Note: the PDK is modified. The flow below ran on IHP SG13G2 with a modified .lib file, in which the cells' delays, pin capacitances and power were randomly rescaled. The results are therefore not those of the original IHP SG13G2. The other PDK files (.lef, .gds, wire RC) are unchanged.

`config.mk`:
```
export PLATFORM = ihp-sg13g2
export DESIGN_NAME = hier_cfg_chain_tx
export DESIGN_NICKNAME = d
export VERILOG_FILES = /design/src/rtl/hier_cfg_pkg.sv /design/src/rtl/hier_cfg_chain_tx_shifter.sv /design/src/rtl/hier_cfg_chain_tx.sv
export SDC_FILE = /design/constraint.sdc
export NUM_CORES = 1
export LEC_CHECK = 0
export ABC_AREA = 0
export BUFFER_PORTS_ARGS = -buffer_cell sg13g2_buf_4
export CAP_MARGIN = 20
export CORE_UTILIZATION = 30
export CTS_CLUSTER_SIZE = 8
export DETAILED_ROUTE_END_ITERATION = 6
export LIB_FILES = /design/modified/sg13g2_stdcell_typ_1p20V_25C.lib
export SETUP_SLACK_MARGIN = 0.2
export SYNTH_ARGS = -nofsm -noshare
export SYNTH_HDL_FRONTEND = slang
export SYNTH_SLANG_ARGS = --single-unit
```
`constraint.sdc`:
```
create_clock -name clk -period 2.19 [get_ports clk]
set_input_delay 0.219 -clock clk [delete_from_list [all_inputs] [get_ports clk]]
set_output_delay 0.219 -clock clk [all_outputs]
set_load 0.01 [all_outputs]
```
`src/rtl/hier_cfg_pkg.sv`:
```
// Shared definitions for the hierarchy configuration chain (transmitter and receiver).
package hier_cfg_pkg;

   typedef enum logic [2:0] {
      IDLE,
      SHIFT,
      WAIT_ACK,
      DONE,
      ERR,
      REJECT
   } state_t;

   localparam logic START_BIT = 1'b1;

   // Frame: start bit + id + data + parity bit.
   function automatic int frame_len(input int id_w, input int data_w);
      return 2 + id_w + data_w;
   endfunction

   // Parity bit that makes the total number of ones (payload + parity) even.
   // Callers zero-extend the payload, which does not change its parity.
   function automatic logic even_parity(input logic [63:0] bits);
      return ^bits;
   endfunction

endpackage

```
`src/rtl/hier_cfg_chain_tx_shifter.sv`:
```
// Parallel-load, MSB-first frame shift register with bit counter and last-bit flag.
module hier_cfg_frame_shifter #(
   parameter int FL = 13
) (
   input  logic          clk,
   input  logic          rst,
   input  logic          load,
   input  logic          shift_en,
   input  logic [FL-1:0] load_data,
   output logic          bit_out,
   output logic          last_bit
);

   localparam int CW = $clog2(FL);
   localparam logic [CW-1:0] LAST = CW'(FL - 1);

   logic [FL-1:0] sr_q;
   logic [CW-1:0] cnt_q;

   // Load a whole frame, then shift one bit per enabled cycle; the counter holds at the last bit.
   always_ff @(posedge clk or posedge rst) begin
      if (rst) begin
         sr_q  <= '0;
         cnt_q <= '0;
      end else if (load) begin
         sr_q  <= load_data;
         cnt_q <= '0;
      end else if (shift_en) begin
         sr_q <= {sr_q[FL-2:0], 1'b0};
         if (cnt_q != LAST) begin
            cnt_q <= cnt_q + CW'(1);
         end
      end
   end

   assign bit_out  = sr_q[FL-1];
   assign last_bit = (cnt_q == LAST);

endmodule

```
`src/rtl/hier_cfg_chain_tx.sv`:
```
// Root-side transmitter: frames (id, data) words onto the daisy chain and waits for the child ack.
//
// state    | meaning
// ---------+-------------------------------------------------------------
// IDLE     | ready for a word from the root
// SHIFT    | frame bits on ser_out, one per cycle
// WAIT_ACK | frame sent, counting cycles until ack_in or timeout
// DONE     | one-cycle done pulse
// ERR      | one-cycle err pulse after a timeout
// REJECT   | one-cycle err pulse for an id outside the node range
module hier_cfg_chain_tx
   import hier_cfg_pkg::*;
#(
   parameter int ID_W      = 3,
   parameter int DATA_W    = 8,
   parameter int NUM_NODES = 5,
   parameter int TIMEOUT   = 16
) (
   input  logic              clk,
   input  logic              rst,
   input  logic              in_valid,
   output logic              in_ready,
   input  logic [ID_W-1:0]   in_id,
   input  logic [DATA_W-1:0] in_data,
   output logic              ser_out,
   output logic              ser_en,
   input  logic              ack_in,
   output logic              busy,
   output logic              done,
   output logic              err
);

   localparam int FL = frame_len(ID_W, DATA_W);
   localparam int TW = $clog2(TIMEOUT) + 1;
   localparam logic [TW-1:0]   TO_LAST  = TW'(TIMEOUT - 1);
   localparam logic [ID_W:0]   NODE_LIM = (ID_W + 1)'(NUM_NODES);

   state_t          state_q;
   state_t          state_d;
   logic [TW-1:0]   to_cnt_q;
   logic            accept;
   logic            id_ok;
   logic            sh_bit;
   logic            sh_last;
   logic [FL-1:0]   frame;

   assign accept = in_valid && (state_q == IDLE);
   assign id_ok  = ({1'b0, in_id} < NODE_LIM);
   assign frame  = {START_BIT, in_id, in_data, even_parity(64'({in_id, in_data}))};

   hier_cfg_frame_shifter #(
      .FL(FL)
   ) u_shifter (
      .clk       (clk),
      .rst       (rst),
      .load      (accept && id_ok),
      .shift_en  (state_q == SHIFT),
      .load_data (frame),
      .bit_out   (sh_bit),
      .last_bit  (sh_last)
   );

   // State register.
   always_ff @(posedge clk or posedge rst) begin
      if (rst) begin
         state_q <= IDLE;
      end else begin
         state_q <= state_d;
      end
   end

   // Ack timeout counter: zero outside WAIT_ACK, saturates at its terminal value.
   always_ff @(posedge clk or posedge rst) begin
      if (rst) begin
         to_cnt_q <= '0;
      end else if (state_q != WAIT_ACK) begin
         to_cnt_q <= '0;
      end else if (to_cnt_q != TO_LAST) begin
         to_cnt_q <= to_cnt_q + TW'(1);
      end
   end

   // Next-state and Moore outputs; an ack on the terminal count still counts as success.
   always_comb begin
      state_d  = state_q;
      in_ready = 1'b0;
      ser_en   = 1'b0;
      ser_out  = 1'b0;
      done     = 1'b0;
      err      = 1'b0;
      unique case (state_q)
         IDLE: begin
            in_ready = 1'b1;
            if (accept) begin
               state_d = id_ok ? SHIFT : REJECT;
            end
         end
         SHIFT: begin
            ser_en  = 1'b1;
            ser_out = sh_bit;
            if (sh_last) begin
               state_d = WAIT_ACK;
            end
         end
         WAIT_ACK: begin
            if (ack_in) begin
               state_d = DONE;
            end else if (to_cnt_q == TO_LAST) begin
               state_d = ERR;
            end
         end
         DONE: begin
            done    = 1'b1;
            state_d = IDLE;
         end
         ERR, REJECT: begin
            err     = 1'b1;
            state_d = IDLE;
         end
         default: state_d = IDLE;
      endcase
      busy = !in_ready;
   end

endmodule

```
`ihp-sg13g2_excerpts/config.mk`:
```
# Some lines of ihp-sg13g2/config.mk
# The design's config.mk overrides what is set with ?=.
export DONT_USE_CELLS += \
sg13g2_lgcp_1 \
sg13g2_sighold \
sg13g2_slgcp_1 \
sg13g2_dfrbp_2
export IO_PLACER_V ?= Metal2
export IO_PLACER_H ?= Metal3
export MIN_ROUTING_LAYER    ?= Metal2
export MAX_ROUTING_LAYER    ?= Metal5
```
`ihp-sg13g2_excerpts/tech.lef`:
```
# Some lines of ihp-sg13g2/lef/sg13g2_tech.lef
LAYER Metal2
  TYPE ROUTING ;
  DIRECTION VERTICAL ;
  PITCH 0.48 ;
  WIDTH 0.20 ;
END Metal2
LAYER Metal3
  TYPE ROUTING ;
  DIRECTION HORIZONTAL ;
  PITCH 0.42 ;
  WIDTH 0.20 ;
END Metal3
LAYER Metal4
  TYPE ROUTING ;
  DIRECTION VERTICAL ;
  PITCH 0.48 ;
  WIDTH 0.20 ;
END Metal4
LAYER Metal5
  TYPE ROUTING ;
  DIRECTION HORIZONTAL ;
  PITCH 0.42 ;
  WIDTH 0.20 ;
END Metal5
# Some lines of ihp-sg13g2/lef/sg13g2_stdcell.lef
SITE CoreSite
  CLASS CORE ;
  SIZE 0.48 BY 3.78 ;
END CoreSite
```
`ihp-sg13g2_excerpts/setRC.tcl`:
```
# Some lines of ihp-sg13g2/setRC.tcl
# Resistance in kohm and capacitance in pF, per um of wire. Final timing uses extracted values instead.
set_layer_rc -layer Metal2 -resistance 2.53519E-03 -capacitance 1.69121E-04
set_layer_rc -layer Metal3 -resistance 1.54329E-03 -capacitance 1.82832E-04
set_layer_rc -layer Metal4 -resistance 6.31424E-04 -capacitance 1.66454E-04
set_layer_rc -layer Metal5 -resistance 6.84051E-04 -capacitance 8.57431E-05
set_wire_rc -signal -resistance 2.07259E-03 -capacitance 1.73072E-04
set_wire_rc -clock -resistance 2.48603E-03 -capacitance 1.44812E-04
```
`ihp-sg13g2_excerpts/modified/cells.lib`:
```
/* Modified .lib (not the original IHP SG13G2 values) */
/* An excerpt, not the whole library; the values are the modified ones that the flow read. It holds,
   for a selection of cell families, the type with the most instances after synthesis of the first
   run. Some cells of the worst setup path after layout of the first run are included. Some of that
   path's arcs have their delay table, with only the index points near the path's slews and loads.
   Further tables are examples, with their first few index points only. Other cells, attributes and
   tables are omitted. */
/* /design/modified/sg13g2_stdcell_typ_1p20V_25C.lib (modified) */
library (sg13g2_stdcell_typ_1p20V_25C) {
  delay_model : table_lookup;
  capacitive_load_unit (1,pf);
  leakage_power_unit : "1pW";
  time_unit : "1ns";
  voltage_unit : "1V";
  nom_voltage : 1.2;
  power_lut_template (POWER_7x7ds1) {
    variable_1 : input_transition_time;
    variable_2 : total_output_net_capacitance;
  }
  lu_table_template (TIMING_DELAY_7x7ds1) {
    variable_1 : input_net_transition;
    variable_2 : total_output_net_capacitance;
  }
  power_lut_template (passive_POWER_7x1ds1) {
    variable_1 : input_transition_time;
  }
  cell (sg13g2_a22oi_1) {
    area : 10.8486;
    cell_leakage_power : 226.35;
    pin (Y) {
      direction : "output";
      function : "!((A1*A2)+(B1*B2))";
      timing () {
        related_pin : "A1";
        timing_sense : negative_unate;
        timing_type : combinational;
        cell_rise (TIMING_DELAY_7x7ds1) {
          index_1 ("0.0186, 0.0966, 0.174");
          index_2 ("0.001, 0.0234");
          values ( \
            "0.0708386, 0.24307", \
            "0.107457, 0.286701", \
            "0.129232, 0.323018" \
          );
        }
      }
    }
    pin (A1) {
      direction : "input";
      capacitance : 0.00428298;
      rise_capacitance : 0.00425119;
      fall_capacitance : 0.00431478;
    }
    pin (A2) {
      direction : "input";
      capacitance : 0.00427205;
      rise_capacitance : 0.00434294;
      fall_capacitance : 0.00420118;
    }
    pin (B1) {
      direction : "input";
      capacitance : 0.00419226;
      rise_capacitance : 0.00438157;
      fall_capacitance : 0.00400297;
    }
    pin (B2) {
      direction : "input";
      capacitance : 0.00416124;
      rise_capacitance : 0.00424873;
      fall_capacitance : 0.00407376;
    }
  }
  cell (sg13g2_and2_1) {
    area : 9.072;
    cell_leakage_power : 125.225;
    pin (X) {
      direction : "output";
      function : "(A*B)";
      timing () {
        related_pin : "A";
        timing_sense : positive_unate;
        timing_type : combinational;
        cell_rise (TIMING_DELAY_7x7ds1) {
          index_1 ("0.0186, 0.0966");
          index_2 ("0.001, 0.0234, 0.039");
          values ( \
            "0.0609937, 0.124275, 0.164482", \
            "0.0906082, 0.154785, 0.194922" \
          );
        }
      }
    }
    pin (A) {
      direction : "input";
      capacitance : 0.00236458;
      rise_capacitance : 0.00236626;
      fall_capacitance : 0.00236289;
    }
    pin (B) {
      direction : "input";
      capacitance : 0.00235859;
      rise_capacitance : 0.00240823;
      fall_capacitance : 0.00230895;
    }
  }
  cell (sg13g2_buf_4) {
    area : 14.5152;
    pin (X) {
      direction : "output";
      function : "A";
      timing () {
        related_pin : "A";
        timing_sense : positive_unate;
        timing_type : combinational;
        cell_rise (TIMING_DELAY_7x7ds1) {
          index_1 ("0.174, 0.3294");
          index_2 ("0.001, 0.0936");
          values ( \
            "0.167641, 0.261174", \
            "0.219499, 0.319363" \
          );
        }
      }
    }
    pin (A) {
      direction : "input";
      capacitance : 0.00355406;
      rise_capacitance : 0.00370483;
      fall_capacitance : 0.00340331;
    }
  }
  cell (sg13g2_buf_8) {
    area : 23.5872;
    cell_leakage_power : 879.716;
    pin (X) {
      direction : "output";
      function : "A";
    }
    pin (A) {
      direction : "input";
      capacitance : 0.00822315;
      rise_capacitance : 0.0083605;
      fall_capacitance : 0.00808581;
    }
  }
  cell (sg13g2_dfrbpq_1) {
    area : 48.9888;
    cell_leakage_power : 719.828;
    pin (Q) {
      direction : "output";
      function : "IQ";
      timing () {
        related_pin : "CLK";
        timing_sense : non_unate;
        timing_type : rising_edge;
        cell_fall (TIMING_DELAY_7x7ds1) {
          index_1 ("0.0186, 0.0966");
          index_2 ("0.001, 0.0234, 0.039");
          values ( \
            "0.126514, 0.171477, 0.199859", \
            "0.157353, 0.202419, 0.230914" \
          );
        }
      }
    }
    pin (CLK) {
      direction : "input";
      capacitance : 0.00384986;
      rise_capacitance : 0.0041274;
      fall_capacitance : 0.00352605;
      internal_power () {
        rise_power (passive_POWER_7x1ds1) {
          index_1 ("0.0186, 0.0966");
          values ( \
            "0.0101631, 0.00980766" \
          );
        }
      }
    }
    pin (D) {
      direction : "input";
      capacitance : 0.00197327;
      rise_capacitance : 0.00195925;
      fall_capacitance : 0.00198731;
    }
    pin (RESET_B) {
      direction : "input";
      capacitance : 0.00707046;
      rise_capacitance : 0.00708426;
      fall_capacitance : 0.00705895;
    }
    ff (IQ,IQN) {
      clear : "RESET_B'";
      clocked_on : "CLK";
      next_state : "D";
    }
  }
  cell (sg13g2_inv_1) {
    area : 5.4432;
    cell_leakage_power : 67.4134;
    pin (Y) {
      direction : "output";
      function : "!(A)";
    }
    pin (A) {
      direction : "input";
      capacitance : 0.00326889;
      rise_capacitance : 0.00332789;
      fall_capacitance : 0.00320991;
    }
  }
  cell (sg13g2_inv_2) {
    area : 7.2576;
    pin (Y) {
      direction : "output";
      function : "!(A)";
      timing () {
        related_pin : "A";
        timing_sense : negative_unate;
        timing_type : combinational;
        cell_rise (TIMING_DELAY_7x7ds1) {
          index_1 ("0.0186, 0.0966");
          index_2 ("0.001, 0.0468, 0.078");
          values ( \
            "0.0239616, 0.112965, 0.170916", \
            "0.0451091, 0.169799, 0.230074" \
          );
        }
      }
    }
    pin (A) {
      direction : "input";
      capacitance : 0.00646936;
      rise_capacitance : 0.0065851;
      fall_capacitance : 0.00635362;
    }
  }
  cell (sg13g2_mux2_1) {
    area : 18.144;
    cell_leakage_power : 246.339;
    pin (X) {
      direction : "output";
      function : "(!S*A0)+(S*A1)";
      timing () {
        related_pin : "A0";
        timing_sense : positive_unate;
        timing_type : combinational;
        cell_rise (TIMING_DELAY_7x7ds1) {
          index_1 ("0.0186, 0.0966");
          index_2 ("0.001, 0.0234, 0.039");
          values ( \
            "0.0575442, 0.108982, 0.141314", \
            "0.0834113, 0.135091, 0.167494" \
          );
        }
      }
      internal_power () {
        related_pin : "S";
        rise_power (POWER_7x7ds1) {
          index_1 ("0.0186, 0.0966, 0.174");
          index_2 ("0.001, 0.0234, 0.039");
          values ( \
            "0.00971214, 0.0101194, 0.0101488", \
            "0.00961441, 0.010001, 0.0100635", \
            "0.00958103, 0.00989186, 0.00995777" \
          );
        }
      }
    }
    pin (A0) {
      direction : "input";
      capacitance : 0.00250249;
      rise_capacitance : 0.00254071;
      fall_capacitance : 0.00246427;
    }
    pin (A1) {
      direction : "input";
      capacitance : 0.00259615;
      rise_capacitance : 0.00263421;
      fall_capacitance : 0.00255809;
    }
    pin (S) {
      direction : "input";
      capacitance : 0.00454528;
      rise_capacitance : 0.00458693;
      fall_capacitance : 0.00450363;
    }
  }
  cell (sg13g2_nand2_1) {
    area : 7.2576;
    cell_leakage_power : 70.6837;
    pin (Y) {
      direction : "output";
      function : "!(A*B)";
    }
    pin (A) {
      direction : "input";
      capacitance : 0.0026262;
      rise_capacitance : 0.00266415;
      fall_capacitance : 0.00258824;
    }
    pin (B) {
      direction : "input";
      capacitance : 0.00271009;
      rise_capacitance : 0.00281739;
      fall_capacitance : 0.00260278;
    }
  }
  cell (sg13g2_nand2_2) {
    area : 10.8864;
    pin (Y) {
      direction : "output";
      function : "!(A*B)";
      timing () {
        related_pin : "B";
        timing_sense : negative_unate;
        timing_type : combinational;
        cell_fall (TIMING_DELAY_7x7ds1) {
          index_1 ("0.0186, 0.0966, 0.174, 0.3294");
          index_2 ("0.001, 0.0468, 0.078");
          values ( \
            "0.0251548, 0.0998887, 0.149758", \
            "0.0430166, 0.127615, 0.178021", \
            "0.0530447, 0.151277, 0.203967", \
            "0.0655783, 0.190126, 0.24914" \
          );
        }
      }
    }
    pin (A) {
      direction : "input";
      capacitance : 0.00508837;
      rise_capacitance : 0.00517264;
      fall_capacitance : 0.00500412;
    }
    pin (B) {
      direction : "input";
      capacitance : 0.00519895;
      rise_capacitance : 0.0054166;
      fall_capacitance : 0.00498129;
    }
  }
  cell (sg13g2_nor2_1) {
    area : 7.2576;
    cell_leakage_power : 104.484;
    pin (Y) {
      direction : "output";
      function : "!(A+B)";
      timing () {
        related_pin : "A";
        timing_sense : negative_unate;
        timing_type : combinational;
        cell_rise (TIMING_DELAY_7x7ds1) {
          index_1 ("0.0186, 0.0966");
          index_2 ("0.001, 0.0234");
          values ( \
            "0.0536933, 0.221334", \
            "0.0839816, 0.261171" \
          );
        }
      }
    }
    pin (A) {
      direction : "input";
      capacitance : 0.00346638;
      rise_capacitance : 0.00343389;
      fall_capacitance : 0.00349887;
    }
    pin (B) {
      direction : "input";
      capacitance : 0.00332773;
      rise_capacitance : 0.00341176;
      fall_capacitance : 0.00324369;
    }
  }
  cell (sg13g2_o21ai_1) {
    area : 9.072;
    cell_leakage_power : 202.624;
    pin (Y) {
      direction : "output";
      function : "!((A1+A2)*B1)";
      timing () {
        related_pin : "A1";
        timing_sense : negative_unate;
        timing_type : combinational;
        cell_rise (TIMING_DELAY_7x7ds1) {
          index_1 ("0.0186, 0.0966, 0.174");
          index_2 ("0.001, 0.0234, 0.039");
          values ( \
            "0.0761993, 0.254935, 0.377322", \
            "0.108697, 0.291876, 0.414586", \
            "0.129828, 0.323492, 0.446651" \
          );
        }
      }
    }
    pin (A1) {
      direction : "input";
      capacitance : 0.00367499;
      rise_capacitance : 0.00377596;
      fall_capacitance : 0.00357402;
    }
    pin (A2) {
      direction : "input";
      capacitance : 0.00364125;
      rise_capacitance : 0.00384502;
      fall_capacitance : 0.00343749;
    }
    pin (B1) {
      direction : "input";
      capacitance : 0.0034985;
      rise_capacitance : 0.00359659;
      fall_capacitance : 0.00340041;
    }
  }
  cell (sg13g2_or3_1) {
    area : 12.7008;
    cell_leakage_power : 178.008;
    pin (X) {
      direction : "output";
      function : "(A+B+C)";
      timing () {
        related_pin : "A";
        timing_sense : positive_unate;
        timing_type : combinational;
        cell_rise (TIMING_DELAY_7x7ds1) {
          index_1 ("0.0186, 0.0966, 0.174");
          index_2 ("0.001, 0.0234, 0.039");
          values ( \
            "0.050354, 0.103114, 0.137207", \
            "0.0822448, 0.135312, 0.169375", \
            "0.103926, 0.157845, 0.191878" \
          );
        }
      }
    }
    pin (A) {
      direction : "input";
      capacitance : 0.00254235;
      rise_capacitance : 0.00255271;
      fall_capacitance : 0.00253199;
    }
    pin (B) {
      direction : "input";
      capacitance : 0.00247708;
      rise_capacitance : 0.00251309;
      fall_capacitance : 0.00244106;
    }
    pin (C) {
      direction : "input";
      capacitance : 0.00235502;
      rise_capacitance : 0.0024494;
      fall_capacitance : 0.00226064;
    }
  }
  cell (sg13g2_xnor2_1) {
    area : 14.5152;
    cell_leakage_power : 262.935;
    pin (Y) {
      direction : "output";
      function : "!(A^B)";
      timing () {
        related_pin : "A";
        timing_sense : non_unate;
        timing_type : combinational;
        cell_rise (TIMING_DELAY_7x7ds1) {
          index_1 ("0.0186, 0.0966");
          index_2 ("0.001, 0.0234");
          values ( \
            "0.0429729, 0.147268", \
            "0.0647309, 0.172681" \
          );
        }
      }
      internal_power () {
        related_pin : "B";
        rise_power (POWER_7x7ds1) {
          index_1 ("0.0186, 0.0966");
          index_2 ("0.001, 0.0234, 0.039");
          values ( \
            "0.00843194, 0.0083969, 0.0082056", \
            "0.00807452, 0.00824163, 0.00820102" \
          );
        }
      }
    }
    pin (A) {
      direction : "input";
      capacitance : 0.00747698;
      rise_capacitance : 0.00752112;
      fall_capacitance : 0.00743284;
    }
    pin (B) {
      direction : "input";
      capacitance : 0.00676745;
      rise_capacitance : 0.00679578;
      fall_capacitance : 0.00673912;
    }
  }
}
```
(results with the modified .lib)
Yosys cells after proc, flatten, opt, wreduce, memory -nomap -nowiden

Cells that the tools add are included.

Word-level logic and storage cells: 49
Output and inout port bits: 6
Flip-flop bits (word level): 25

$lt $le $gt $ge: 1
Reduce and logical (&&, ||, !) cells: 11
Equality and inequality tests: 13
Add/subtract/negate cells: 2
Muxes and demuxes: 18

Operators by type and width:

| cell                | number |
|---|---|
| $reduce_xor 64->1   | 1 |
| $mux 13             | 2 |
| $mux 3              | 5 |
| $mux 4              | 3 |
| $mux 5              | 2 |
| $pmux 3 s3          | 1 |
| $eq 3x2->1 const B  | 2 |
| $eq 3x3->1 const B  | 2 |
| $reduce_bool 2->1   | 3 |
| $add 5x1->5 const B | 1 |
| $eq 5x4->1 const B  | 1 |
| $mux 1              | 5 |
| $ne 5x4->1 const B  | 1 |
| $add 4x1->4 const B | 1 |
| $eq 4x4->1 const B  | 1 |
| $ne 2x2->1 const B  | 2 |
| $ne 4x4->1 const B  | 1 |
| $eq 3x1->1 const B  | 1 |
| $logic_not 3->1     | 1 |
| $lt 3x3->1 const B  | 1 |
| $ne 3x2->1 const B  | 1 |
| $ne 3x3->1 const B  | 1 |
| $reduce_and 3->1    | 1 |
| $logic_and 1x1->1   | 2 |
| 3 further kinds     | 3 |

Logic depth before layout (Yosys ltp)

Gate-level depths: netlist of the first run.

Depth after elaboration: 5
Depth in mapped cells: 7

Cells and area by module

A second synthesis of the first run with hierarchy kept.

Cell total of the unflattened synthesis: 153
Area total of the unflattened synthesis: 2,516.5 µm²

Modules (own cells, without submodules):

| module                 | cells each | area each (µm²) | instances | sequential area each (µm²) |
|---|---|---|---|---|
| hier_cfg_frame_shifter | 89         | 1,529.5         | 1         | 832.8 |
| hier_cfg_chain_tx      | 64         | 987.0           | 1         | 391.9 |

Worst setup path after synthesis of the first run

No wires, ideal clock.

Path kind: register to register
From: register state_q[0]
To: register u_shifter.sr_q[3]
Data required time: 2.095 ns
Cell stages (with the launch flop): 7
Buffers on the path: 3
Arrival time: 0.789 ns
Slack: 1.305 ns
Path through: dfrbpq_1 > buf_8 > nor3_2 > nand3_1 > buf_4 > buf_8 > mux2_1

Longest elaborated chain between the ends: 4
Elaborated cells on any way between the ends: 6
Classes of those cells: 1 x eq/ne; 1 x mux; 4 x reduce/logical

RTL lines:

| element                                      | RTL line                        | source |
|---|---|---|
| start, declared                              | hier_cfg_chain_tx.sv:38         | `state_t state_q;` |
| start signal, assigned                       | hier_cfg_chain_tx.sv:68         | `state_q <= state_d;` |
| $logic_not 3->1                              | hier_cfg_chain_tx.sv:47         | `assign accept = in_valid && (state_q == IDLE);` |
| $logic_and 1x1->1                            | hier_cfg_chain_tx.sv:47         |  |
| $logic_and 1x1->1                            | hier_cfg_chain_tx.sv:56         | `.load (accept && id_ok),` |
| $mux 13 or $reduce_bool 2->1 (tied branches) | n/a                             |  |
| end signal, assigned                         | hier_cfg_chain_tx_shifter.sv:26 | `sr_q <= load_data;` |
| end signal, assigned                         | hier_cfg_chain_tx_shifter.sv:29 | `sr_q <= {sr_q[FL-2:0], 1'b0};` |
| end, declared                                | hier_cfg_chain_tx_shifter.sv:17 | `logic [FL-1:0] sr_q;` |

Parallel ways exist; a longest one is shown, timed or not.
A chain may end at the register's enable or synchronous reset.

Final worst setup path of the first run

From: register state_q[2]
To: output ser_en

Longest elaborated chain between the ends: 2

RTL lines:

| element       | RTL line                | source |
|---|---|---|
| $eq 3x1->1    | hier_cfg_chain_tx.sv:91 | `unique case (state_q)` |
| $mux 1        | hier_cfg_chain_tx.sv:91 |  |
| end, declared | hier_cfg_chain_tx.sv:26 | `output logic ser_en,` |

Every way passes these cells.

Cells and area after synthesis of the first run, for the excerpt's cell types

Instances and area:

| cell             | number | total area (µm²) |
|---|---|---|
| dfrbpq_1         | 25     | 1,224.7 |
| mux2_1           | 18     | 326.6 |
| nor2_1           | 14     | 101.6 |
| nand2_1          | 10     | 72.6 |
| xnor2_1          | 9      | 130.6 |
| o21ai_1          | 6      | 54.4 |
| a22oi_1          | 4      | 43.4 |
| and2_1           | 3      | 27.2 |
| inv_1            | 3      | 16.3 |
| buf_8            | 2      | 47.2 |
| buf_4            | 1      | 14.5 |
| or3_1            | 1      | 12.7 |
| nand2_2          | 1      | 10.9 |
| inv_2            | 1      | 7.3 |
| other types (14) | 30     | 317.5 |
| all cells        | 128    | 2,407.6 |

Cell delays on the worst setup path of the routed design of the first run

Extracted parasitics: loads include the wires, and delays are computed at the effective capacitance, not at the whole load.

Path kind: register to output
Clock arrival at the launching flip-flop: 0.2358 ns

Arcs:

| cell     | timing arc | edge in and out | input wire delay (ns) | slew at the input (ns) | output load (pF) | cell delay (ns) | output arrival (ns) |
|---|---|---|---|---|---|---|---|
| dfrbpq_1 | CLK -> Q   | rise -> fall    | 0.0000                | 0.0632                 | 0.0316           | 0.2039          | 0.4398 |
| nor2_1   | A -> Y     | fall -> rise    | 0.0004                | 0.0839                 | 0.0071           | 0.1266          | 0.5668 |
| nand2_2  | B -> Y     | rise -> fall    | 0.0001                | 0.1052                 | 0.0101           | 0.0612          | 0.6280 |
| inv_2    | A -> Y     | fall -> rise    | 0.0001                | 0.0442                 | 0.0183           | 0.0688          | 0.6969 |
| buf_1    | A -> X     | rise -> rise    | 0.0003                | 0.0632                 | 0.0362           | 0.2009          | 0.8980 |
| buf_4    | A -> X     | rise -> rise    | 0.0006                | 0.1805                 | 0.0136           | 0.1826          | 1.0812 |

Arrival time: 1.0814 ns
Data required time: 1.9710 ns
Slack: 0.8896 ns

(results with the modified .lib)
==> summary.md, run 1 <==
| Metric | Value |
|---|---|
| Pins over their fanout limit | 0 |
| Clock Root Buffer | buf_4 |
| GRT Total Usage | 3.71% |
| Drt first pass iters | 4 |
| Max-Cap Viols | 0 |
| Core box area | 7760 µm² |
| Top cell type by total area after synthesis | dfrbpq_1 |
| Setup-failing EPs final | 0 |
| Crit path max fanout | 6 |
| Drt drc | 0 |
| Post-Route WL | 3860 µm |
| Port bufs | 20 |
| Via/cell ratio | 5.88 |
| CP Buf/Inv Count | 3 |
| Largest net degree at the start of global routing | 9 |
| DP Wirelength | 3110 µm |
| Via Count | 929 |
| Mapped Cells | 128 |
| Slowest CP cell | dfrbpq_1 |
| Peak VDD IR | 3.74 mV |
| Vias in the first global route | 1059 |
| RD Place Congestion | 0.497 |
| Largest delay share family, worst path | buffers and inverters |
| Synthesis Warnings | 1 |
| Arrival time at the worst endpoint | 1.08 ns |
| Die H | 125 µm |
| Clock transition at path regs | 0.07 ns |
| Worst Setup Start Kind | flip-flop |
| Final Total Pwr | 1480 µW |
| Nets | 172 |
| Outcome | completed |
| FMAX | 769 MHz |
| Top Ports | 21 |
| Final ANT Viol Nets | 0 |
| Die footprint | 15500 µm² |
| CTS tree | built |
| Clock Skews | 0.00577 ns |
| Clk sinks | 25 |
| Hold Crit Class | input port to flip-flop |
| Worst Setup Path Type | flip-flop to output pin |
| Mapped Nets | 143 |
| Distinct cells, synth | 28 |
| Primary FF master, synth | dfrbpq_1 |
| Drt first-iter violations | 73 |
| Final cell count without fillers | 158 |
| Yosys reg bits | 25 |
| Std-Cell Rows | 23 |
| H-tree depth | 2 |
| Period minus WS final | 1.30 ns |
| Slew Viols, Final | 0 |
| Post_cts resized | 0 |
| Post-CTS Setup Inserts | 0 |
| Share of layout cells above drive strength 1 | 21.5% |
| Largest stage delay on the critical path | 0.20 ns |
| Tap cells | 0 |
| Nature of the critical path endpoint | output pin |
| Filler Cells Inserted | 509 |
| Avg Inst Size Synth | 18.8 µm² |
| Antenna cells | 0 |
| Fin crit share | 59.4% |
| CP Cell Sequence | nor2_1, nand2_2, inv_2, buf_1, buf_4 |
| Max transition margin | 86.5% |
| Setup WS pre-CTS | 0.975 ns |
| Syn Std Cell Area | 2410 µm² |
| Power Density | 531 nW/µm² |
| Worst-margin pin slew | 0.338 ns |
| Placed Cells | 150 |
| Static leakage power | 0.446 µW |
| Area Growth Syn to Fin | 15.7% |
| Initial Util | 31.0% |
| Initial antenna violation count | 0 |
| Worst skew pair latency | 0.24 ns |
| Max clock buf depth | 2 |
| Critical Path RT | 1.97 ns |
| Area of the multi-input gates | 1080 µm² |
| Drt wl/cell | 24.4 µm |
| Post-synth top area share | 50.9% |
| CTS hold repair buffers | 0 |
| First-pass GRT wire length | 6350 µm |
| Top post-synthesis cells by area | dfrbpq_1 51%, mux2_1 14%, xnor2_1 5.4% |
| Storage element area | 1220 µm² |
| Seq/Total Area, Yosys | 50.9% |
| Final setup margin | 0.890 ns |
| Final hold viol count | 0 |
| RSZ-0062 raised after global routing | false |
| Die X | 125 µm |
| Setup TNS | 0 ns |
| Remaining Overflow, GRT | 0 |
| Num CTS Buffers | 5 |
## synth_stat cells (2+ instances only)
master	instances
nor2_1	14
inv_1	3
nand2b_1	2
dfrbpq_1	25
a21oi_1	4
nor3_1	3
buf_8	2
nor2b_1	2
xor2_1	4
nand2_1	10
mux2_1	18
xnor2_1	9
o21ai_1	6
and2_1	3
nand3_1	7
a22oi_1	4
## cell usage in the layout, fill, tap and decap left out, drive strengths merged
cell and instances:
nand3 7, nor2b 3, or2 1, and2 3
dfrbpq 25, a22oi 4, and4 1, xor2 4
nand2 11, nor3 4, inv 4, xnor2 9
nand2b 3, or3 1, o21ai 6, nor2 14
nand4 1, mux2 18, buf 35, a21oi 4
## path summary, 6_finish.rpt
path / from / end / slack, ns / cells after the start
max: state_q[2]$_DFFE_PP0P_ / ser_en / 0.89 / 5
min: in_data[7] / u_shifter.sr_q[8]$_DFFE_PP0P_ / 0.15 / 2
max reg2reg: state_q[2]$_DFFE_PP0P_ / u_shifter.sr_q[0]$_DFFE_PP0P_ / 1.02 / 4
min reg2reg: u_shifter.sr_q[11]$_DFFE_PP0P_ / u_shifter.sr_q[11]$_DFFE_PP0P_ / 0.25 / 2
max in group asynchronous: rst / u_shifter.sr_q[6]$_DFFE_PP0P_ / 1.51 / 3
min in group asynchronous: rst / u_shifter.sr_q[2]$_DFFE_PP0P_ / 0.27 / 2
## where the power goes
group          switching [µW]  internal (µW)
Clock                     117            115
Combinational             184            251
Sequential               66.2            745
Total                     367           1110
## final cells by class
cell class                      count  share of cell area (%)
Sequential cell                    25                    43.9
Multi-Input combinational cell     94                    38.8
Timing Repair Buffer               27                    12.2
Clock buffer                        8                    4.17
Inverter                            4                   0.846
## flip-flops by register name, indices dropped and copies added (netlist names)
register         cells
state_q              3
to_cnt_q             5
u_shifter.cnt_q      4
u_shifter.sr_q      13
## metrics by stage
stage	util [%]	area, µm²	hold slack, ns
3_5_place_dp	34.4	2670	0.230
4_1_cts	35.9	2790	0.145
6_report	35.9	2790	0.151
5_1_grt	35.9	2790	0.137
2_1_floorplan	-	2410	0.212
3_3_place_gp	34.4	2670	0.224
## metal layers
| layer | track usage, % | vias to the layer above | routed length, µm |
|---|---|---|---|
| Metal4 | 0 | 0 | 58 |
| Metal3 | 6.10 | 9 | 1740 |
| Metal5 | 0 | - | 0 |
| Metal2 | 9.11 | 408 | 2060 |
| Metal1 | - | 512 | - |
## kinds of logic after synthesis
| group | count (synthesis) | share of synthesized area (%) |
|---|---|---|
| simple gates | 49 | 17.9 |
| flops | 25 | 50.9 |
| mux | 18 | 13.6 |
| compound gates | 14 | 5.57 |
| xor+xnor | 13 | 7.84 |
| buf+inv | 9 | 4.22 |
Power figures use the tool's default switching activity.
==> run 2: changes to the inputs <==
- clock period: 2.19 -> 1.1 ns (I/O delays scaled with it)
(results with the modified .lib)
==> run 2 against run 1 <==
Effect of this change: clock power rose by 110%; cell count up 8.2%; via count is 8.2% higher; register-to-register slack lost 0.85 ns; final area up 7.6%; combinational power up 150%; global-route usage is 0.36 points higher; die area stayed put; core utilization increased by 2.7 points; hold slack worse by 0.12 ns; critical endpoint is now ser_out.
==> summary.md, run 2 (same netlist as run 1, synthesis figures left out) <==
| Metric | Value |
|---|---|
| Static leakage power | 0.434 µW (was 0.446 µW) |
| Final ANT Viol Nets | 0 (unchanged) |
| Crit path max fanout | 4 (was 6) |
| DP Wirelength | 3100 µm (was 3110 µm) |
| Std-Cell Rows | 23 (unchanged) |
| Remaining Overflow, GRT | 0 (unchanged) |
| Via Count | 1005 (was 929) |
| Nature of the critical path endpoint | output pin (unchanged) |
| Num CTS Buffers | 5 (unchanged) |
| Max transition margin | 85.9% (was 86.5%) |
| Peak VDD IR | 13.0 mV (was 3.74 mV) |
| Via/cell ratio | 5.88 (about the same) |
| Fin crit share | 89.9% |
| Post-Route WL | 4190 µm (was 3860 µm) |
| Die footprint | 15500 µm² (unchanged) |
| Critical Path RT | 0.99 ns (was 1.97 ns) |
| Die X | 125 µm (unchanged) |
| Setup TNS | 0 ns (unchanged) |
| Arrival time at the worst endpoint | 0.88 ns (was 1.08 ns) |
| Drt wl/cell | 24.5 µm (was 24.4 µm) |
| GRT Total Usage | 4.07% (was 3.71%) |
| Commonest cells after routing, fill and taps aside | 29 x buf_4, 23 x dfrbpq_1, 18 x mux2_1, 11 x nor2_1, 10 x buf_1 (was 28 x buf_4, 25 x dfrbpq_1, 18 x mux2_1, 14 x nor2_1, 10 x nand2_1) |
| Max reg flops | 13 (unchanged) |
| Outcome | completed (unchanged) |
| Initial Util | 31.0% (unchanged) |
| Largest net degree at the start of global routing | 9 (unchanged) |
| Drt first pass iters | 4 (unchanged) |
| Top Ports | 21 (unchanged) |
| Power Density | 1060 nW/µm² (was 531 nW/µm²) |
| Worst-margin pin slew | 0.353 ns (was 0.338 ns) |
| Worst Setup Start Kind | flip-flop (unchanged) |
| Period minus WS final | 0.988 ns |
| Share of layout cells above drive strength 1 | 32.7% (was 21.5%) |
| Die H | 125 µm (unchanged) |
| Hold Crit Class | input port to flip-flop (unchanged) |
| FMAX | 1010 MHz |
| Nets | 185 (was 172) |
| Largest regs | u_shifter.sr_q (13), to_cnt_q (5), u_shifter.cnt_q (4) (unchanged) |
| Area Growth Syn to Fin | 24.5% (was 15.7%) |
| Max clock buf depth | 2 (unchanged) |
| Final core occ | 38.6% (was 35.9%) |
| Drt first-iter violations | 94 (was 73) |
| Clock transition at path regs | 0.07 ns (about the same) |
| Pins over their fanout limit | 0 (unchanged) |
| Final hold viol count | 0 (unchanged) |
| RSZ-0062 raised after global routing | true (was false) |
| Tap cells | 0 (unchanged) |
| Port bufs | 20 (unchanged) |
| Final Total Pwr | 3190 µW (was 1480 µW) |
| First-pass GRT wire length | 6910 µm (was 6350 µm) |
| Clock Root Buffer | buf_4 (unchanged) |
| Max-Cap Viols | 0 (unchanged) |
| Slew Viols, Final | 0 (unchanged) |
| Drt drc | 0 (unchanged) |
| Core box area | 7760 µm² (unchanged) |
| Register bank with the most flops | u_shifter.sr_q (unchanged) |
| Fin Hold WS | 0.0345 ns (was 0.151 ns) |
| Initial antenna violation count | 0 (unchanged) |
| Antenna cells | 0 (unchanged) |
| Clk sinks | 25 (unchanged) |
| Most common cell after layout, fill and taps aside | buf_4 (unchanged) |
| CTS tree | built (unchanged) |
| Clock Skews | 0.00437 ns (was 0.00577 ns) |
| H-tree depth | 2 (unchanged) |
| Setup-failing EPs final | 0 (unchanged) |
| Worst skew pair latency | 0.25 ns (was 0.24 ns) |
| Vias in the first global route | 1088 (was 1059) |
| Worst Setup Path Type | flip-flop to output pin (unchanged) |
| RD Place Congestion | 0.500 (was 0.497) |
run 2: cell count changes in the layout (fill, tap and decap cells not counted), moves of 3 or more:
cell | before | now
buf_2 | 0 | 6
buf_1 | 7 | 10
buf_8 | 0 | 3
nor2_1 | 14 | 11
nor2_2 | 0 | 3
run 2: report_power, final:
part / switching (µW) / total (µW) / internal [µW]
combinational: 445 / 1080 / 639
sequential: 133 / 1620 / 1480
clock: 255 / 484 / 229
total: 833 / 3190 / 2350
run 2: what timing repair did:
| action | CTS | global route |
|---|---|---|
| resized for setup | 14 | 12 |
| pin swaps | 5 | 7 |
| setup buffers | 7 | 2 |
| setup endpoints to repair | 18 | 23 |
| hold buffers | 0 | 0 |
run 2: final timing paths:
check                      cells past startpoint                           from  slack, ns                              to
max in group asynchronous                      3                            rst       0.61         to_cnt_q[0]$_DFFE_PP0P_
min in group asynchronous                      2                            rst       0.08  u_shifter.cnt_q[2]$_DFFE_PP0P_
hold reg to reg                                2  u_shifter.sr_q[2]$_DFFE_PP0P_       0.25   u_shifter.sr_q[2]$_DFFE_PP0P_
setup reg to reg                               7         state_q[2]$_DFFE_PP0P_       0.17   u_shifter.sr_q[1]$_DFFE_PP0P_
setup / recovery                               6         state_q[2]$_DFFE_PP0P_       0.11                         ser_out
hold / removal                                 2                     in_data[3]       0.03   u_shifter.sr_q[4]$_DFFE_PP0P_
run 2: worst max-delay path: stages (launching register included):
cell      delay [ns]
dfrbpq_2        0.18
nor2_2          0.08
nand2_2         0.06
inv_4           0.05
buf_8           0.08
and2_1          0.09
buf_8           0.09
run 2: per-layer routing:
| metal | routed length (µm) | track usage (%) | up-vias |
|---|---|---|---|
| Metal1 | - | - | 544 |
| Metal2 | 2310 | 10.4 | 451 |
| Metal3 | 1860 | 6.35 | 10 |
| Metal4 | 29 | 0 | 0 |
| Metal5 | 0 | 0 | - |
run 2: final cells by class:
class	count	area, µm²
inverters	4	30.8
fillers	490	4760
clock buffers	8	116
multi-input cells	94	1120
flip-flops and latches	25	1230
repair buffers	40	503
run 2: per-stage QoR:
step	setup WS (ns)	area (µm²)	std cells
2_1_floorplan	0.215	2410	128
3_3_place_gp	0.165	2710	154
3_5_place_dp	0.124	2710	154
4_1_cts	0.0960	2930	169
5_1_grt	0.0538	3000	171
6_report	0.112	3000	171
==> run 3: changes to the inputs <==
- PLACE_DENSITY: unset -> 0.49
(results with the modified .lib)
==> run 3 against run 2 <==
Effect of this change: register-to-register slack lost 0.06 ns; first-iteration DRC count shrank 30%; global-route usage shrank 0.059 points; fmax shrank 2.8%; sequential power is essentially flat; clock-buffer cell count is the same; core utilization grew 0.30 points; die area is the same; hold slack lost 0.0052 ns; wire length grew 2.9%; via count grew 2.5%; critical path type unchanged; largest cell class unchanged; largest power group unchanged; highest routed layer is now Metal5.
==> summary.md, run 3 (same netlist as run 1, synthesis figures left out) <==
| Metric | Value |
|---|---|
| Commonest cells after routing, fill and taps aside | 27 x buf_4, 23 x dfrbpq_1, 18 x mux2_1, 15 x buf_1, 10 x nand2_1 (was 29 x buf_4, 23 x dfrbpq_1, 18 x mux2_1, 11 x nor2_1, 10 x buf_1) |
| Via/cell ratio | 5.92 (was 5.88) |
| Worst-margin pin slew | 0.240 ns (was 0.353 ns) |
| Nets | 188 (was 185) |
| GR peak layer | Metal2 (unchanged) |
| Remaining Overflow, GRT | 0 (unchanged) |
| Metal2 Usage GRT | 10.6% (was 10.4%) |
| Post-Route WL | 4320 µm (was 4190 µm) |
| Clk sinks | 25 (unchanged) |
| CTS tree | built (unchanged) |
| Die footprint | 15500 µm² (unchanged) |
| Setup-failing EPs final | 0 (unchanged) |
| Drt wl/cell | 24.8 µm (was 24.5 µm) |
| Area Growth Syn to Fin | 25.5% (was 24.5%) |
| Peak VDD IR | 11.7 mV (was 13.0 mV) |
| Most common cell after layout, fill and taps aside | buf_4 (unchanged) |
| Std-Cell Rows | 23 (unchanged) |
| Die X | 125 µm (unchanged) |
| Area of the multi-input gates | 1110 µm² (was 1120 µm²) |
| Drt first pass iters | 5 (was 4) |
| Fin crit share | 92.5% (was 89.9%) |
| Slew Viols, Final | 0 (unchanged) |
| Clock transition at path regs | 0.07 ns (about the same) |
| Setup TNS | 0 ns (unchanged) |
| Hold Crit Class | input port to flip-flop (unchanged) |
| Worst skew pair latency | 0.25 ns (about the same) |
| Core box area | 7760 µm² (unchanged) |
| Final hold viol count | 0 (unchanged) |
| Largest net degree at the start of global routing | 9 (unchanged) |
| Power Density | 1040 nW/µm² (was 1060 nW/µm²) |
| Die H | 125 µm (unchanged) |
| Arrival time at the worst endpoint | 0.91 ns (was 0.88 ns) |
| Num CTS Buffers | 5 (unchanged) |
| Critical Path RT | 0.99 ns (about the same) |
| RD Place Congestion | 0.489 (was 0.500) |
| Max-Cap Viols | 0 (unchanged) |
| GRT Total Usage | 4.01% (was 4.07%) |
| Register bank with the most flops | u_shifter.sr_q (unchanged) |
| Vias in the first global route | 1075 (was 1088) |
| Worst Setup Path Type | flip-flop to output pin (unchanged) |
| Final ANT Viol Nets | 0 (unchanged) |
| Max reg flops | 13 (unchanged) |
| Share of layout cells above drive strength 1 | 29.9% (was 32.7%) |
| RSZ-0062 raised after global routing | true (unchanged) |
| Via Count | 1030 (was 1005) |
| Static leakage power | 0.428 µW (was 0.434 µW) |
| Final setup margin | 0.0828 ns (was 0.112 ns) |
| Port bufs | 20 (unchanged) |
| Antenna cells | 0 (unchanged) |
| Worst Setup Start Kind | flip-flop (unchanged) |
| DP Wirelength | 3120 µm (was 3100 µm) |
| First-pass GRT wire length | 6850 µm (was 6910 µm) |
| Metal4 Use GR | 0% (unchanged) |
| Initial antenna violation count | 0 (unchanged) |
| Drt first-iter violations | 66 (was 94) |
| Period minus WS final | 1.02 ns (was 0.988 ns) |
| Storage element area | 1230 µm² (unchanged) |
| Drt drc | 0 (unchanged) |
| H-tree depth | 2 (unchanged) |
| Crit path max fanout | 6 (was 4) |
| Max transition margin | 90.4% (was 85.9%) |
| Filler Cells Inserted | 505 (was 490) |
| Initial Util | 31.0% (unchanged) |
| Setup WS pre-CTS | 0.141 ns (was 0.124 ns) |
| Outcome | completed (unchanged) |
| Max clock buf depth | 2 (unchanged) |
| Clock Skews | 0.00789 ns (was 0.00437 ns) |
| FMAX | 983 MHz (was 1010 MHz) |
| Metal3 Use GR | 5.99% (was 6.35%) |
| Top Ports | 21 (unchanged) |
| CTS hold repair buffers | 0 (unchanged) |
| Pins over their fanout limit | 0 (unchanged) |
| Tap cells | 0 (unchanged) |
| Largest regs | u_shifter.sr_q (13), to_cnt_q (5), u_shifter.cnt_q (4) (unchanged) |
| Clock Root Buffer | buf_4 (unchanged) |
| Nature of the critical path endpoint | output pin (unchanged) |
## run 3: cell count changes in the layout (fill, tap and decap cells not counted), sizes merged
cell | previous run | this run
buf | 48 | 51
## run 3: per-stage QoR
step,hold WS (ns),area [µm²],power (µW),cells,util (%)
2_1_floorplan,0.210,2410,2290,128,-
3_3_place_gp,0.232,2710,2520,154,34.9
3_5_place_dp,0.233,2710,2520,154,34.9
4_1_cts,0.0273,2900,3050,169,37.4
5_1_grt,0.0132,3020,3330,174,38.9
6_report,0.0293,3020,3150,174,38.9
## run 3: worst max-delay path: stages, from the launching register on
cell and delay (ns):
dfrbpq_2 0.18, nor2_2 0.08, nand2_2 0.07, inv_4 0.05, buf_8 0.09, and2_1 0.08, buf_4 0.10
## run 3: timing repair
action                     CTS  global route
resized for setup            8            12
setup buffers                7             5
pin swaps                    5             5
setup endpoints to repair   17            24
## run 3: layer usage
layer / vias to the layer above / share of wire [%] / wire (µm)
Metal1: 543 / - / -
Metal2: 467 / 56 / 2440
Metal3: 18 / 42 / 1810
Metal4: 2 / 1.6 / 71
Metal5: - / 0.046 / 2
## run 3: final timing paths
check	cells after the start	end	slack, ns	start
worst min register to register	2	u_shifter.sr_q[2]$_DFFE_PP0P_	0.25	u_shifter.sr_q[2]$_DFFE_PP0P_
worst max-delay path	6	ser_out	0.08	state_q[2]$_DFFE_PP0P_
min in group asynchronous	2	u_shifter.sr_q[12]$_DFFE_PP0P_	0.14	rst
worst min-delay path	2	u_shifter.sr_q[7]$_DFFE_PP0P_	0.03	in_data[6]
max in group asynchronous	3	state_q[2]$_DFFE_PP0P_	0.66	rst
worst max register to register	6	u_shifter.cnt_q[2]$_DFFE_PP0P_	0.11	state_q[1]$_DFFE_PP0P_
## run 3: report_power, final
part	internal, µW	switching, µW	total (µW)
sequential	1480	131	1620
combinational	627	422	1050
clock	229	259	489
## run 3: layout make-up
class	instances	share of cell area, %
flip-flops and latches	25	40.7
multi-input cells	94	36.6
repair buffers	43	17.8
clock buffers	8	3.84
inverters	4	1.02
